$ cat src/rtl/mem_access_stage_pkg.sv
// Shared types and sizing for the memory-access pipeline stage.
package mem_access_stage_pkg;

    localparam int DEPTH   = 16;
    localparam int DW      = 32;
    localparam int RW_BITS = 4;
    localparam int FCW     = 8;

    // Instruction as it sits in the MA slot, straight from EX.
    typedef struct packed {
        logic               ld;
        logic               st;
        logic               wb;
        logic [RW_BITS-1:0] rd;
        logic [DW-1:0]      alu_result;
        logic [DW-1:0]      op2;
    } ma_slot_t;

    // Result as it sits in the RW slot, headed for register writeback.
    typedef struct packed {
        logic               is_ld;
        logic               is_wb;
        logic [RW_BITS-1:0] rd;
        logic [DW-1:0]      ld_result;
        logic [DW-1:0]      alu_result;
        logic               fault;
    } rw_slot_t;

    // Occupancy of the two slots, encoded as {ma_valid, rw_valid}.
    typedef enum logic [1:0] {
        EMPTY   = 2'b00,
        RW_ONLY = 2'b01,
        MA_ONLY = 2'b10,
        FULL    = 2'b11
    } occ_t;

    // True when a word address falls inside the data memory.
    function automatic logic addr_in_range(input logic [DW-1:0] addr);
        return addr < DW'(DEPTH);
    endfunction

endpackage

$ cat src/rtl/mem_access_stage_slot.sv
// Single-entry valid/ready register slot. Accepts whenever it is empty or its
// current contents are leaving in the same cycle; data holds otherwise.
module pipe_slot #(
    parameter int W = 1
) (
    input  logic         clk,
    input  logic         reset,
    input  logic         in_valid,
    output logic         in_ready,
    input  logic [W-1:0] in_data,
    output logic         out_valid,
    input  logic         out_ready,
    output logic [W-1:0] out_data
);

    assign in_ready = ~out_valid | out_ready;

    // Load on an accepted handshake, drop valid when drained with nothing new.
    always_ff @(posedge clk) begin
        if (reset) begin
            out_valid <= 1'b0;
            out_data  <= '0;
        end else if (in_valid && in_ready) begin
            out_valid <= 1'b1;
            out_data  <= in_data;
        end else if (out_ready) begin
            out_valid <= 1'b0;
        end
    end

endmodule

$ cat src/rtl/mem_access_stage.sv
// Memory-access pipeline stage: MA slot drives the data memory, RW slot holds
// the result for writeback. Illegal accesses are trapped and counted.
module mem_access_stage
    import mem_access_stage_pkg::*;
(
    input  logic               clk,
    input  logic               reset,
    input  logic               ex_valid,
    output logic               ex_ready,
    input  logic               ex_is_ld,
    input  logic               ex_is_st,
    input  logic               ex_is_wb,
    input  logic [RW_BITS-1:0] ex_rd,
    input  logic [DW-1:0]      ex_alu_result,
    input  logic [DW-1:0]      ex_op2,
    output logic               mem_isLd,
    output logic               mem_isSt,
    output logic [DW-1:0]      mem_address,
    output logic [DW-1:0]      mem_data_in,
    input  logic [DW-1:0]      mem_data_out,
    output logic               rw_valid,
    input  logic               rw_ready,
    output logic               rw_is_ld,
    output logic               rw_is_wb,
    output logic [RW_BITS-1:0] rw_rd,
    output logic [DW-1:0]      rw_ld_result,
    output logic [DW-1:0]      rw_alu_result,
    output logic               rw_fault,
    output logic [FCW-1:0]     fault_count
);

    ma_slot_t ex_in;
    ma_slot_t ma;
    rw_slot_t rw_next;
    rw_slot_t rw;
    logic     ma_valid;
    logic     rw_can_take;
    logic     ma_adv;
    logic     fault;
    occ_t     occ;

    assign ex_in = '{ld: ex_is_ld, st: ex_is_st, wb: ex_is_wb, rd: ex_rd,
                     alu_result: ex_alu_result, op2: ex_op2};

    pipe_slot #(.W($bits(ma_slot_t))) u_ma_slot (
        .clk       (clk),
        .reset     (reset),
        .in_valid  (ex_valid),
        .in_ready  (ex_ready),
        .in_data   (ex_in),
        .out_valid (ma_valid),
        .out_ready (ma_adv),
        .out_data  (ma)
    );

    pipe_slot #(.W($bits(rw_slot_t))) u_rw_slot (
        .clk       (clk),
        .reset     (reset),
        .in_valid  (ma_adv),
        .in_ready  (rw_can_take),
        .in_data   (rw_next),
        .out_valid (rw_valid),
        .out_ready (rw_ready),
        .out_data  (rw)
    );

    assign occ = occ_t'({ma_valid, rw_valid});

    // MA advances when it holds something and the RW slot is free or draining.
    always_comb begin
        ma_adv = 1'b0;
        unique case (occ)
            MA_ONLY: ma_adv = 1'b1;
            FULL:    ma_adv = rw_can_take;
            default: ma_adv = 1'b0;
        endcase
    end

    assign fault = ma_valid & (ma.ld | ma.st)
                 & (~addr_in_range(ma.alu_result) | (ma.ld & ma.st));

    // Stores fire only on the leaving edge so a stalled store writes once;
    // reset suppresses the write so a store caught in MA is dropped.
    assign mem_address = ma.alu_result;
    assign mem_data_in = ma.op2;
    assign mem_isLd    = ma_valid & ma.ld & ~fault;
    assign mem_isSt    = ma_adv & ma.st & ~fault & ~reset;

    // Build the writeback result; trapped accesses never write rd or load data.
    always_comb begin
        rw_next            = '0;
        rw_next.is_ld      = ma.ld;
        rw_next.is_wb      = ma.wb & ~fault;
        rw_next.rd         = ma.rd;
        rw_next.ld_result  = (ma.ld & ~fault) ? mem_data_out : '0;
        rw_next.alu_result = ma.alu_result;
        rw_next.fault      = fault;
    end

    assign rw_is_ld      = rw.is_ld;
    assign rw_is_wb      = rw.is_wb;
    assign rw_rd         = rw.rd;
    assign rw_ld_result  = rw.ld_result;
    assign rw_alu_result = rw.alu_result;
    assign rw_fault      = rw.fault;

    // Count trapped accesses as they leave MA, sticking at the maximum.
    always_ff @(posedge clk) begin
        if (reset) begin
            fault_count <= '0;
        end else if (ma_adv && fault && (fault_count != '1)) begin
            fault_count <= fault_count + 1'b1;
        end
    end

endmodule
$ cat config.mk
export PLATFORM = ihp-sg13g2
export DESIGN_NAME = mem_access_stage
export DESIGN_NICKNAME = d
export VERILOG_FILES = /design/src/rtl/mem_access_stage_pkg.sv /design/src/rtl/mem_access_stage_slot.sv /design/src/rtl/mem_access_stage.sv
export SDC_FILE = /design/constraint.sdc
export NUM_CORES = 1
export LEC_CHECK = 0
export BUFFER_PORTS_ARGS = -buffer_cell sg13g2_buf_2
export CORE_ASPECT_RATIO = 1.2
export CORE_MARGIN = 20
export CORE_UTILIZATION = 47
export DETAILED_ROUTE_END_ITERATION = 10
export PLACE_DENSITY = 0.76
export SLEW_MARGIN = 25
export SYNTH_ARGS = -nofsm -noshare
export SYNTH_HDL_FRONTEND = slang
export SYNTH_SLANG_ARGS = --single-unit
$ cat constraint.sdc
create_clock -name clk -period 1.93 [get_ports clk]
set_input_delay 0.2895 -clock clk [delete_from_list [all_inputs] [get_ports clk]]
set_output_delay 0.2895 -clock clk [all_outputs]
set_load 0.005 [all_outputs]
$ cat ihp-sg13g2_excerpts/config.mk
# Some lines of ihp-sg13g2/config.mk
# The design's config.mk overrides what is set with ?=.
export DONT_USE_CELLS += \
sg13g2_lgcp_1 \
sg13g2_sighold \
sg13g2_slgcp_1 \
sg13g2_dfrbp_2
export CORE_MARGIN ?= 17.5
export PLACE_DENSITY ?= 0.65
export MIN_ROUTING_LAYER    ?= Metal2
export MAX_ROUTING_LAYER    ?= Metal5
$ cat ihp-sg13g2_excerpts/tech.lef
# Some lines of ihp-sg13g2/lef/sg13g2_tech.lef
LAYER Metal1
  TYPE ROUTING ;
  DIRECTION HORIZONTAL ;
  PITCH 0.42 ;
  WIDTH 0.16 ;
END Metal1
LAYER Metal2
  TYPE ROUTING ;
  DIRECTION VERTICAL ;
  PITCH 0.48 ;
  WIDTH 0.20 ;
END Metal2
LAYER Metal3
  TYPE ROUTING ;
  DIRECTION HORIZONTAL ;
  PITCH 0.42 ;
  WIDTH 0.20 ;
END Metal3
LAYER Metal4
  TYPE ROUTING ;
  DIRECTION VERTICAL ;
  PITCH 0.48 ;
  WIDTH 0.20 ;
END Metal4
LAYER Metal5
  TYPE ROUTING ;
  DIRECTION HORIZONTAL ;
  PITCH 0.42 ;
  WIDTH 0.20 ;
END Metal5
# Some lines of ihp-sg13g2/lef/sg13g2_stdcell.lef
SITE CoreSite
  CLASS CORE ;
  SIZE 0.48 BY 3.78 ;
END CoreSite
$ cat ihp-sg13g2_excerpts/setRC.tcl
# Some lines of ihp-sg13g2/setRC.tcl
# kohm/um and pF/um, for estimates until the routed wires are extracted.
set_layer_rc -layer Metal2 -resistance 2.53519E-03 -capacitance 1.69121E-04
set_layer_rc -layer Metal3 -resistance 1.54329E-03 -capacitance 1.82832E-04
set_layer_rc -layer Metal4 -resistance 6.31424E-04 -capacitance 1.66454E-04
set_layer_rc -layer Metal5 -resistance 6.84051E-04 -capacitance 8.57431E-05
set_wire_rc -signal -resistance 2.07259E-03 -capacitance 1.73072E-04
set_wire_rc -clock -resistance 2.48603E-03 -capacitance 1.44812E-04
$ cat ihp-sg13g2_excerpts/cells.lib
/* An excerpt, not the whole library; the values are those that the flow read. Cells: for some kinds
   of gate, the type with the most instances after synthesis of the first run. Some cells of the
   worst setup path after synthesis of the first run are included. Some of that path's arcs have
   their delay table, in full. Further tables are examples, with their first few index points only.
   Other cells, attributes and tables are omitted. */
/* ihp-sg13g2/lib/sg13g2_stdcell_typ_1p20V_25C.lib */
library (sg13g2_stdcell_typ_1p20V_25C) {
  delay_model : table_lookup;
  capacitive_load_unit (1,pf);
  leakage_power_unit : "1pW";
  time_unit : "1ns";
  voltage_unit : "1V";
  nom_temperature : 25;
  nom_voltage : 1.2;
  operating_conditions (sg13g2_stdcell_typ_1p20V_25C) {
    process : 1;
    temperature : 25;
    voltage : 1.2;
  }
  lu_table_template (TIMING_DELAY_7x7ds1) {
    variable_1 : input_net_transition;
    variable_2 : total_output_net_capacitance;
  }
  power_lut_template (passive_POWER_7x1ds1) {
    variable_1 : input_transition_time;
  }
  cell (sg13g2_a21oi_1) {
    area : 9.072;
    cell_leakage_power : 114.477;
    pin (Y) {
      direction : "output";
      function : "!((A1*A2)+B1)";
    }
    pin (A1) {
      direction : "input";
      capacitance : 0.00301392;
    }
    pin (A2) {
      direction : "input";
      capacitance : 0.00304949;
    }
    pin (B1) {
      direction : "input";
      capacitance : 0.00287829;
    }
  }
  cell (sg13g2_buf_1) {
    area : 7.2576;
    cell_leakage_power : 110.317;
    pin (X) {
      direction : "output";
      function : "A";
    }
    pin (A) {
      direction : "input";
      capacitance : 0.00226339;
    }
  }
  cell (sg13g2_buf_4) {
    area : 14.5152;
    pin (X) {
      direction : "output";
      function : "A";
      timing () {
        related_pin : "A";
        timing_sense : positive_unate;
        timing_type : combinational;
        cell_fall (TIMING_DELAY_7x7ds1) {
          index_1 ("0.0186, 0.0966, 0.174, 0.3294, 0.6408, 1.263, 2.5074");
          index_2 ("0.001, 0.0936, 0.156, 0.2592, 0.432, 0.72, 1.2");
          values ( \
            "0.0624446, 0.126646, 0.162059, 0.219971, 0.3164, 0.47678, 0.744084", \
            "0.0998451, 0.165055, 0.200625, 0.258456, 0.354944, 0.515315, 0.782426", \
            "0.124525, 0.191821, 0.227359, 0.285247, 0.381483, 0.541902, 0.809068", \
            "0.159644, 0.231784, 0.267445, 0.325087, 0.421314, 0.581694, 0.848629", \
            "0.206049, 0.287523, 0.324136, 0.381138, 0.476863, 0.636349, 0.903047", \
            "0.260422, 0.356317, 0.393672, 0.451581, 0.546171, 0.704788, 0.970741", \
            "0.316414, 0.433542, 0.476436, 0.536923, 0.632485, 0.792146, 1.05667" \
          );
        }
      }
    }
    pin (A) {
      direction : "input";
      capacitance : 0.00370215;
    }
  }
  cell (sg13g2_dfrbpq_1) {
    area : 48.9888;
    cell_leakage_power : 510.516;
    pin (Q) {
      direction : "output";
      function : "IQ";
      timing () {
        related_pin : "CLK";
        timing_sense : non_unate;
        timing_type : rising_edge;
        cell_fall (TIMING_DELAY_7x7ds1) {
          index_1 ("0.0186, 0.0966, 0.174, 0.3294, 0.6408, 1.263, 2.5074");
          index_2 ("0.001, 0.0234, 0.039, 0.0648, 0.108, 0.18, 0.3");
          values ( \
            "0.154285, 0.209118, 0.243731, 0.300859, 0.396453, 0.555453, 0.820278", \
            "0.191894, 0.246853, 0.281603, 0.338701, 0.434144, 0.593605, 0.857955", \
            "0.217177, 0.272107, 0.306819, 0.363899, 0.459339, 0.618299, 0.883161", \
            "0.253708, 0.308658, 0.343414, 0.400468, 0.495945, 0.654813, 0.919667", \
            "0.304544, 0.359502, 0.394272, 0.451322, 0.546755, 0.705678, 0.97054", \
            "0.373717, 0.428682, 0.463415, 0.520528, 0.615938, 0.774976, 1.03977", \
            "0.460282, 0.51517, 0.549932, 0.607023, 0.702482, 0.861511, 1.12629" \
          );
        }
      }
    }
    pin (CLK) {
      direction : "input";
      capacitance : 0.00276968;
      internal_power () {
        rise_power (passive_POWER_7x1ds1) {
          index_1 ("0.0186, 0.0966, 0.174");
          values ( \
            "0.0110468, 0.0106605, 0.0106869" \
          );
        }
      }
    }
    pin (D) {
      direction : "input";
      capacitance : 0.00141962;
    }
    pin (RESET_B) {
      direction : "input";
      capacitance : 0.00508666;
    }
    ff (IQ,IQN) {
      clear : "RESET_B'";
      clocked_on : "CLK";
      next_state : "D";
    }
  }
  cell (sg13g2_nand2_1) {
    area : 7.2576;
    cell_leakage_power : 81.2456;
    pin (Y) {
      direction : "output";
      function : "!(A*B)";
    }
    pin (A) {
      direction : "input";
      capacitance : 0.00288593;
    }
    pin (B) {
      direction : "input";
      capacitance : 0.00297812;
    }
  }
  cell (sg13g2_nor2_2) {
    area : 10.8864;
    pin (Y) {
      direction : "output";
      function : "!(A+B)";
      timing () {
        related_pin : "A";
        timing_sense : negative_unate;
        timing_type : combinational;
        cell_rise (TIMING_DELAY_7x7ds1) {
          index_1 ("0.0186, 0.0966, 0.174, 0.3294, 0.6408, 1.263, 2.5074");
          index_2 ("0.001, 0.0234, 0.039, 0.0648, 0.108, 0.18, 0.3");
          values ( \
            "0.0393946, 0.106203, 0.15156, 0.226241, 0.351065, 0.55913, 0.905332", \
            "0.0627281, 0.136898, 0.183051, 0.258155, 0.383367, 0.591488, 0.938075", \
            "0.0745904, 0.16073, 0.209575, 0.286174, 0.411712, 0.620061, 0.966714", \
            "0.0886413, 0.198483, 0.254663, 0.338018, 0.468399, 0.678387, 1.02547", \
            "0.103554, 0.253653, 0.325128, 0.424193, 0.570256, 0.792368, 1.14477", \
            "0.12346, 0.326083, 0.422011, 0.551189, 0.728166, 0.984079, 1.36435", \
            "0.151259, 0.4223, 0.551574, 0.725507, 0.961217, 1.27751, 1.72753" \
          );
        }
      }
    }
    pin (A) {
      direction : "input";
      capacitance : 0.00580332;
    }
    pin (B) {
      direction : "input";
      capacitance : 0.00560432;
    }
  }
}
Cells and area after synthesis of the first run, for the excerpt's cell types.
Cells by type: nand2_1 (count 256, total area 1857.9 µm²); dfrbpq_1 (count 152, total area 7446.3 µm²); a21oi_1 (count 117, total area 1061.4 µm²); buf_1 (count 105, total area 762.0 µm²); buf_4 (count 1, total area 14.5 µm²); nor2_2 (count 1, total area 10.9 µm²); types not in the excerpt (23) (count 126, total area 1259.2 µm²); all cells (count 758, total area 12412.3 µm²).

Slew, load and delay along the worst setup path after synthesis of the first run. OpenSTA, ideal clock, no wires.

Path kind: flip-flop to flip-flop. Clock arrival at the launching flip-flop: 0.0000 ns.

Arcs: dfrbpq_1 (arc CLK to Q, edge in and out rise to fall, input transition 0.0000 ns, load capacitance 0.0138 pF, arc delay 0.1765 ns); nor4_2 (arc A to Y, edge in and out fall to rise, input transition 0.0510 ns, load capacitance 0.0031 pF, arc delay 0.1345 ns); nand4_1 (arc D to Y, edge in and out rise to fall, input transition 0.0916 ns, load capacitance 0.0116 pF, arc delay 0.1928 ns); nor2_2 (arc A to Y, edge in and out fall to rise, input transition 0.1672 ns, load capacitance 0.0182 pF, arc delay 0.1388 ns); nand3_1 (arc B to Y, edge in and out rise to fall, input transition 0.1137 ns, load capacitance 0.0036 pF, arc delay 0.0998 ns); buf_4 (arc A to X, edge in and out fall to fall, input transition 0.0647 ns, load capacitance 0.0566 pF, arc delay 0.1235 ns); buf_16 (arc A to X, edge in and out fall to fall, input transition 0.0577 ns, load capacitance 0.0315 pF, arc delay 0.0872 ns); o21ai_1 (arc A2 to Y, edge in and out fall to rise, input transition 0.0232 ns, load capacitance 0.0014 pF, arc delay 0.0631 ns).

Data arrival time: 1.0162 ns. Data required time: 1.8039 ns. Path slack: 0.7877 ns.

==> qor.txt, run 1 <==
Final Power - 8.40 mW
Synth Register Bits - 152
Peak VDD IR - 0.0144 V
sequential area share after synthesis - 60.0%
leakage - 655 nW
cells along the critical path - nor4_2 > nand4_1 > nor2_2 > and3_1 > buf_2
hold path startpoint - ex_op2[31]
crit path capture type - output pin
worst slew pin tran - 0.394 ns
final net count - 1280
outcome - finished with violations
Avg Cell Area, Syn - 16.4 um2
P per Cell Area - 495 nW/um2
share of layout cells above drive strength 1 - 27.3%
Metal2 GRT Util - 23.2%
Synth area leader - dfrbpq_1
kind of critical path - flip-flop to output pin
Congestion Overflow GR - 0
required time of the critical path - 1.64 ns
P&R area growth vs syn - 36.9%
total track usage - 9.22%
crit path buf inv count - 1
first-pass GRT wire length - 42400 um
Primary FF master, synth - dfrbpq_1
critical path startpoint category - flip-flop
Avg WL per Cell - 24.3 um
Hold Path End - u_ma_slot.out_data[31]
Via Count - 5832
Crit path largest cell delay - 0.29 ns
Final Hold Viols - 0
post-cts sizing count - 0
fin crit period - 1.77 ns
final cycle utilization of the critical path - 91.7%
gpl congestion - 0.594
reg-to-reg slack, setup - 0.31 ns
WP data arrival - 1.48 ns
WL final - 28600 um
failing checks - fanout limit
# rows - 46
max-fanout violation count - 1
headroom to the max-slew limit - 84.3%
diodes inserted - 0
Max Fclk - 565 MHz
hold path depth - 3
Initial DRC Count - 237
Distinct cells, synth - 29
TAP cells - 0
worst hold slack - 0.0960 ns
Post-Syn Area - 12400 um2
hpwl dp - 23200 um
setup violators final - 0
Yosys warning count - 1
Antenna Nets Post-Route - 0
IO Count - 254
Placed Area - 15400 um2
CP Max Fanout - 6
TritonCTS clock tree - built
initial antenna violation count - 0
R2R depth - 6
die width - 188 um
top-area cell type share of the netlist area - 60.0%
R2R Path Start - u_ma_slot.out_data[47]
FF-to-FF End - u_rw_slot.out_data[53]
total CTS buffers - 49
H-tree level count - 5
cell area after layout - 17000 um2
PortBufs - 253
Metal3 global-route usage - 14.5%
initial core utilization - 48.3%
CTS Buffer Depth - 3
max-cap viol count - 0
PnR worst setup slack - 0.159 ns
pre-CTS setup slack - 0.239 ns
ranking of synthesized cells by area - dfrbpq_1 (60%), nand2_1 (15%), a21oi_1 (8.6%)
die footprint - 41100 um2
CP max stage cell - nand4_1
DRC violations left - 0
Die Height - 218 um
Clock Latency Late Sink - 0.37 ns
Root Buffer - buf_8
RSZ-0062 raised after global routing - no
Worst-path clk slew - 0.03 ns
routed vias/inst - 4.95
Metal4 Use GR - 0.174%
vias in the first global route - 6078
largest net degree at the start of global routing - 17
Worst Clk Skew - 0.00868 ns
Largest delay share family, worst path - simple AND/OR/NAND/NOR gates
setup TNS - 0 ns
Mapped Cells - 758
worst hold path type - primary input to flip-flop
clk sinks - 152
fin. max-slew vios - 0
GRT busiest layer - Metal2
core area - 25700 um2
1st-pass router iterations - 4
[kinds of logic (layout without fill, tap and decap cells)]
kind of cell / Yosys count / after routing / synth area share (%)
buf+inv: 149 / 419 / 9.17
mux: 3 / 3 / 0.439
compound gates: 157 / 157 / 11.5
other cells: 1 / 152 / 0.0585
flops: 152 / 152 / 60.0
simple gates: 296 / 296 / 18.8
[power breakdown]
| group | internal [mW] | switching [mW] |
|---|---|---|
| logic | 0.174 | 0.232 |
| clock network | 2.47 | 1.10 |
| registers | 4.39 | 0.0469 |
| total | 7.03 | 1.37 |
[layout by cell type (no fill, tap or decap), types with 2 or more instances in the layout]
| cell | synthesis | routed |
|---|---|---|
| buf_4 | 1 | 4 |
| and2_1 | 2 | 2 |
| nor2b_1 | 3 | 3 |
| dfrbpq_1 | 152 | 152 |
| or3_1 | 2 | 2 |
| buf_1 | 105 | 60 |
| o21ai_1 | 38 | 38 |
| nor2_1 | 9 | 9 |
| and3_1 | 2 | 2 |
| inv_1 | 38 | 46 |
| buf_16 | 3 | 16 |
| nand4_1 | 5 | 5 |
| nand2_1 | 256 | 256 |
| buf_2 | 2 | 259 |
| buf_8 | 0 | 34 |
| mux2_1 | 3 | 3 |
| a21oi_1 | 117 | 117 |
| nor4_2 | 7 | 7 |
| nand3_1 | 2 | 2 |
| tiehi | 1 | 152 |
[layout make-up]
class                           count  area [um2]
Clock buffer                       49        1500
Clock inverter                      8        43.5
Fill cell                        1279        8710
Inverter                           38         207
Multi-Input combinational cell    456        3820
Sequential cell                   152        7450
Tie cell                          152        1100
Timing Repair Buffer              324        2870
[tightest hold or removal path: cells and delay by family]
kind | cells | cell delay [ns]
buffers and inverters | 1 | 0.06
AO/OA/AOI/OAI | 1 | 0.05
AND/OR/NAND/NOR | 1 | 0.03
[metrics by stage]
stage | cells | util, %
floorplan | 909 | -
global placement | 1120 | 60.0
detailed placement | 1120 | 60.0
CTS | 1177 | 66.0
global route | 1179 | 66.1
finish | 1179 | 66.1
[timing repair]
item	in CTS	in global routing
hold buffers	0	0
setup buffers	0	2
endpoints found under the setup margin	0	2
[worst max-delay path by stage]
stage / start / endpoint / slack (ns) / cells after the start
finish: u_ma_slot.out_data[47] / mem_isLd / 0.16 / 5
CTS: u_ma_slot.out_data[37] / mem_isLd / 0.07 / 5
detailed placement: u_ma_slot.out_data[37] / u_rw_slot.out_data[53] / 0.24 / 6
global route: u_ma_slot.out_data[47] / mem_isSt / 0.02 / 5
floorplan: u_ma_slot.out_data[51] / u_rw_slot.out_data[33] / 0.79 / 7
global placement: u_ma_slot.out_data[36] / u_rw_slot.out_data[54] / 0.33 / 6
[Yosys cell counts, types with 2 or more instances]
library cell	number
nand2_1	256
dfrbpq_1	152
a21oi_1	117
buf_1	105
inv_1	38
o21ai_1	38
nor2_1	9
nor4_2	7
nand4_1	5
buf_16	3
mux2_1	3
nor2b_1	3
and2_1	2
and3_1	2
buf_2	2
nand3_1	2
or3_1	2
[registers in the layout (all words and copies together), names as in the netlist]
name and count:
u_ma_slot.out_valid 1, u_ma_slot.out_data 71, u_rw_slot.out_valid 1, u_rw_slot.out_data 71, fault_count 8
[per-layer routing]
metal | part of all wire (%) | wire [um] | vias up
Metal3 | 44 | 12600 | 86
Metal1 | - | - | 3189
Metal2 | 53 | 15100 | 2557
Metal4 | 2.9 | 838 | 0
Metal5 | 0 | 0 | -
No activity file was read; power rests on OpenSTA's default activity.
==> inputs of run 2 (changes only) <==
==> constraint.sdc (replaced) <==
create_clock -name clk -period 2.1 [get_ports clk]
set_input_delay 0.315 -clock clk [delete_from_list [all_inputs] [get_ports clk]]
set_output_delay 0.315 -clock clk [all_outputs]
set_load 0.005 [all_outputs]
==> run 2 against run 1 <==
The flow still finishes with violations (fanout limit). Worst hold slack gained 0.016 ns. Setup slack improved by 0.070 ns. Clock skew increased by 0.0080 ns. Critical path depth did not move. Sequential cell count did not move. Sequential power is 8.1% lower. Combinational power is 7.9% lower. Non-clock buffer count shrank 4. Via count up 0.75%. Critical endpoint is now mem_isSt. Largest cell class unchanged.
==> qor.txt, run 2 (same netlist as run 1, synthesis figures left out) <==
outcome - finished with violations
failing checks - fanout limit
Largest regs - u_ma_slot.out_data: 71 flops, u_rw_slot.out_data: 71 flops, fault_count: 8 flops
worst slew pin tran - 0.489 ns
IO Count - 254
required time of the critical path - 1.78 ns
kind of critical path - flip-flop to output pin
final net count - 1276
worst hold slack - 0.112 ns
clock share of power - 42.3%
# rows - 46
post-cts sizing count - 0
initial core utilization - 48.3%
leakage - 656 nW
max-fanout violation count - 1
P&R area growth vs syn - 36.5%
die footprint - 41100 um2
headroom to the max-slew limit - 80.5%
Worst-path clk slew - 0.03 ns
fin crit period - 1.87 ns
PortBufs - 253
Peak VDD IR - 0.0110 V
final cycle utilization of the critical path - 89.1%
1st-pass router iterations - 5
CP startpoint - u_ma_slot.out_data[52]
crit path capture type - output pin
R2R depth - 6
Via Count - 5876
Worst Clk Skew - 0.0167 ns
Logic pwr share - 4.8%
Initial DRC Count - 215
setup TNS - 0 ns
CP Max Fanout - 6
clk sinks - 152
Int Pwr - 6.46 mW
TAP cells - 0
CTS Buffer Depth - 3
gpl congestion - 0.599
Final Hold Viols - 0
worst hold path type - primary input to flip-flop
Die Height - 218 um
commonest cells after routing, fill and taps aside - buf_2 (258), nand2_1 (256), dfrbpq_1 (152), tiehi (152), a21oi_1 (117)
Metal3 global-route usage - 14.7%
largest net degree at the start of global routing - 17
cts hold-fix bufs - 0
sw power - 1.26 mW
sequential power share - 52.8%
R2R Path Start - u_ma_slot.out_data[52]
fin. max-slew vios - 0
Avg WL per Cell - 24.8 um
WP data arrival - 1.56 ns
GRT busiest layer - Metal2
P per Cell Area - 456 nW/um2
Metal4 Use GR - 0.163%
hpwl dp - 23500 um
WL final - 29100 um
share of layout cells above drive strength 1 - 27.1%
DRC violations left - 0
Max Fclk - 535 MHz
total track usage - 9.58%
die width - 188 um
total CTS buffers - 49
Net Sw Frac - 16.3%
Clock Latency Late Sink - 0.37 ns
Placed Cells - 1118
routed vias/inst - 5.00
diodes inserted - 0
Reg area - 7450 um2
Post-CTS Setup Repair Bufs - 0
critical path startpoint category - flip-flop
hold path depth - 3
Metal2 GRT Util - 24.5%
H-tree level count - 5
setup violators final - 0
initial antenna violation count - 0
RSZ-0062 raised after global routing - no
core area - 25700 um2
fillers - 1286
first-pass GRT wire length - 44400 um
footprint of the multi-input gates - 3820 um2
Antenna Nets Post-Route - 0
commonest non-fill, non-tap cell in the layout - buf_2
TritonCTS clock tree - built
Root Buffer - buf_8
hold path startpoint - ex_alu_result[11]
Congestion Overflow GR - 0
vias in the first global route - 6304
Finished Layout Cells - 1175
max-cap viol count - 0
run 2: changes by cell type in the layout (fill, tap and decap cells not counted):
cell | before | now
buf_4 | 4 | 1
buf_2 | 259 | 258
run 2: layout make-up:
class	instances	area share, %
clock inverter	8	0.257
clock buffer	49	8.88
timing repair buffer	320	16.6
inverter	38	1.22
tie	152	6.51
sequential	152	44.0
multi-input combinational	456	22.6
run 2: worst paths after layout:
| kind | to | slack (ns) |
|---|---|---|
| max | mem_isSt | 0.23 |
| min | u_ma_slot.out_data[43] | 0.11 |
| max reg2reg | u_rw_slot.out_data[38] | 0.40 |
| min reg2reg | u_rw_slot.out_data[49] | 0.28 |
run 2: worst max-delay path, stage by stage (launching register included):
cell      delay [ns]
dfrbpq_1        0.20
nor4_2          0.19
nand4_1         0.34
nor2_2          0.20
and3_1          0.16
buf_2           0.09
run 2: power groups by stage:
stage / clock network (mW) / registers, mW / logic, mW
3_3_place_gp: 0 / 4.10 / 0.366
5_1_grt: 3.46 / 4.08 / 0.421
3_5_place_dp: 0 / 4.11 / 0.370
6_report: 3.27 / 4.08 / 0.374
4_1_cts: 3.32 / 4.08 / 0.372
2_1_floorplan: 0 / 4.09 / 0.196
run 2: per-layer routing:
layer	vias to the layer above	routed length [um]
Metal1	3177	-
Metal5	-	73
Metal2	2608	15900
Metal4	2	609
Metal3	89	12500
run 2: per-stage QoR:
stage / total power, mW / area, um2 / setup WS (ns) / util (%)
floorplan: 4.29 / 13500 / 0.958 / -
global placement: 4.47 / 15400 / 0.454 / 59.9
detailed placement: 4.48 / 15400 / 0.388 / 59.9
CTS: 7.77 / 16900 / 0.210 / 65.9
global route: 7.96 / 16900 / 0.122 / 65.9
finish: 7.72 / 16900 / 0.229 / 65.9
==> inputs of run 3 (changes only) <==
--- a/config.mk
+++ b/config.mk
@@ -10,7 +10,7 @@
 export CORE_MARGIN = 20
 export CORE_UTILIZATION = 47
 export DETAILED_ROUTE_END_ITERATION = 10
-export PLACE_DENSITY = 0.76
+export PLACE_DENSITY = 0.79
 export SLEW_MARGIN = 25
 export SYNTH_ARGS = -nofsm -noshare
 export SYNTH_HDL_FRONTEND = slang
==> run 3 against run 2 <==
The run still ends with fanout limit unresolved. Total power fell by 0.49%. Core utilization fell by 0.078 points. Non-clock buffer count fell by 2. Cell count fell by 0.17%. Clock skew fell by 0.011 ns. Sequential power barely moved. Final area fell by 0.12%. Count of clock-buffer cells in the layout did not move. Global-route usage fell by 0.34 points. First-iteration DRC count rose by 31%. Maximum frequency rose by 4.1%. Critical path depth did not move. Critical endpoint is now mem_isLd. Largest power group unchanged.
==> qor.txt, run 3 (same netlist as run 1, synthesis figures left out) <==
Root Buffer - buf_8
max-cap viol count - 0
die width - 188 um
fin crit period - 1.80 ns
Avg WL per Cell - 24.2 um
commonest non-fill, non-tap cell in the layout - buf_2
share of layout cells above drive strength 1 - 27.1%
required time of the critical path - 1.78 ns
TritonCTS clock tree - built
routed vias/inst - 4.99
hpwl dp - 23100 um
Final Hold Viols - 0
worst hold slack - 0.112 ns
gpl congestion - 0.592
1st-pass router iterations - 4
total CTS buffers - 49
DRC violations left - 0
setup TNS - 0 ns
Largest regs - u_ma_slot.out_data: 71 flops, u_rw_slot.out_data: 71 flops, fault_count: 8 flops
worst hold path type - primary input to flip-flop
crit path capture type - output pin
cts hold-fix bufs - 0
cell area after layout - 16900 um2
first-pass GRT wire length - 42500 um
P per Cell Area - 454 nW/um2
Peak VDD IR - 0.00770 V
Initial DRC Count - 281
max-fanout violation count - 1
setup violators final - 0
die footprint - 41100 um2
WP data arrival - 1.48 ns
Placed Area - 15400 um2
kind of critical path - flip-flop to output pin
Worst-path clk slew - 0.02 ns
Congestion Overflow GR - 0
initial core utilization - 48.3%
Worst Clk Skew - 0.00615 ns
Antenna Nets Post-Route - 0
worst slew pin tran - 0.413 ns
clk sinks - 152
final cycle utilization of the critical path - 85.6%
PortBufs - 253
TAP cells - 0
outcome - finished with violations
critical path startpoint category - flip-flop
Via Count - 5858
vias in the first global route - 6031
diodes inserted - 0
Die Height - 218 um
final net count - 1274
fin. max-slew vios - 0
initial antenna violation count - 0
post-cts sizing count - 0
largest net degree at the start of global routing - 17
H-tree level count - 5
total track usage - 9.24%
headroom to the max-slew limit - 83.5%
P&R area growth vs syn - 36.3%
CP Max Fanout - 6
# rows - 46
leakage - 652 nW
WL final - 28400 um
Post-CTS Setup Repair Bufs - 0
Max Fclk - 556 MHz
commonest cells after routing, fill and taps aside - buf_2 (259), nand2_1 (256), dfrbpq_1 (152), tiehi (152), a21oi_1 (117)
Clock Latency Late Sink - 0.37 ns
fillers - 1306
core area - 25700 um2
CTS Buffer Depth - 3
IO Count - 254
failing checks - fanout limit
RSZ-0062 raised after global routing - no
## run 3: changes by cell type in the layout (fill, tap and decap cells not counted)
cell   change
buf_1      -2
buf_2      +1
buf_4      -1
## run 3: where the power goes
part           total, mW  switching [mW]  internal (mW)
registers           4.08          0.0428           4.03
logic              0.370           0.213          0.157
clock network       3.23           0.968           2.27
## run 3: final timing paths
path | cells after the start | startpoint | endpoint | slack (ns)
setup / recovery | 5 | u_ma_slot.out_data[52] | mem_isLd | 0.30
hold / removal | 2 | reset | u_rw_slot.out_valid | 0.11
setup reg to reg | 6 | u_ma_slot.out_data[52] | u_rw_slot.out_data[51] | 0.41
hold reg to reg | 2 | u_rw_slot.out_data[34] | u_rw_slot.out_data[34] | 0.28
## run 3: through the flow
stage	util, %	worst slack (ns)	instances	total power [mW]
6_report	65.8	0.302	1173	7.68
5_1_grt	65.8	0.136	1173	7.91
4_1_cts	65.8	0.226	1173	7.72
3_5_place_dp	59.8	0.360	1116	4.47
3_3_place_gp	59.8	0.414	1116	4.46
2_1_floorplan	-	0.958	909	4.29
## run 3: area by class of cell
type / instances / area [um2] / share of cell area (%)
clock buffers: 49 / 1500 / 8.89
clock inverters: 8 / 43.5 / 0.257
inverters: 38 / 207 / 1.22
multi-input cells: 456 / 3820 / 22.6
flip-flops and latches: 152 / 7450 / 44.0
tie cells: 152 / 1100 / 6.52
repair buffers: 318 / 2790 / 16.5
## run 3: worst max-delay path, cell delays in order, from the launching register on
cell and delay (ns):
dfrbpq_1 0.21, nor4_2 0.19, nand4_1 0.29, nor2_2 0.18, and3_1 0.16, buf_2 0.09
## run 3: routing by layer
metal | wire (um) | up-vias | GRT usage, % | part of all wire [%]
Metal1 | - | 3179 | - | -
Metal2 | 15600 | 2554 | 24.2 | 55
Metal3 | 11900 | 125 | 13.6 | 42
Metal4 | 856 | 0 | 0.413 | 3.0
Metal5 | 0 | - | 0 | 0
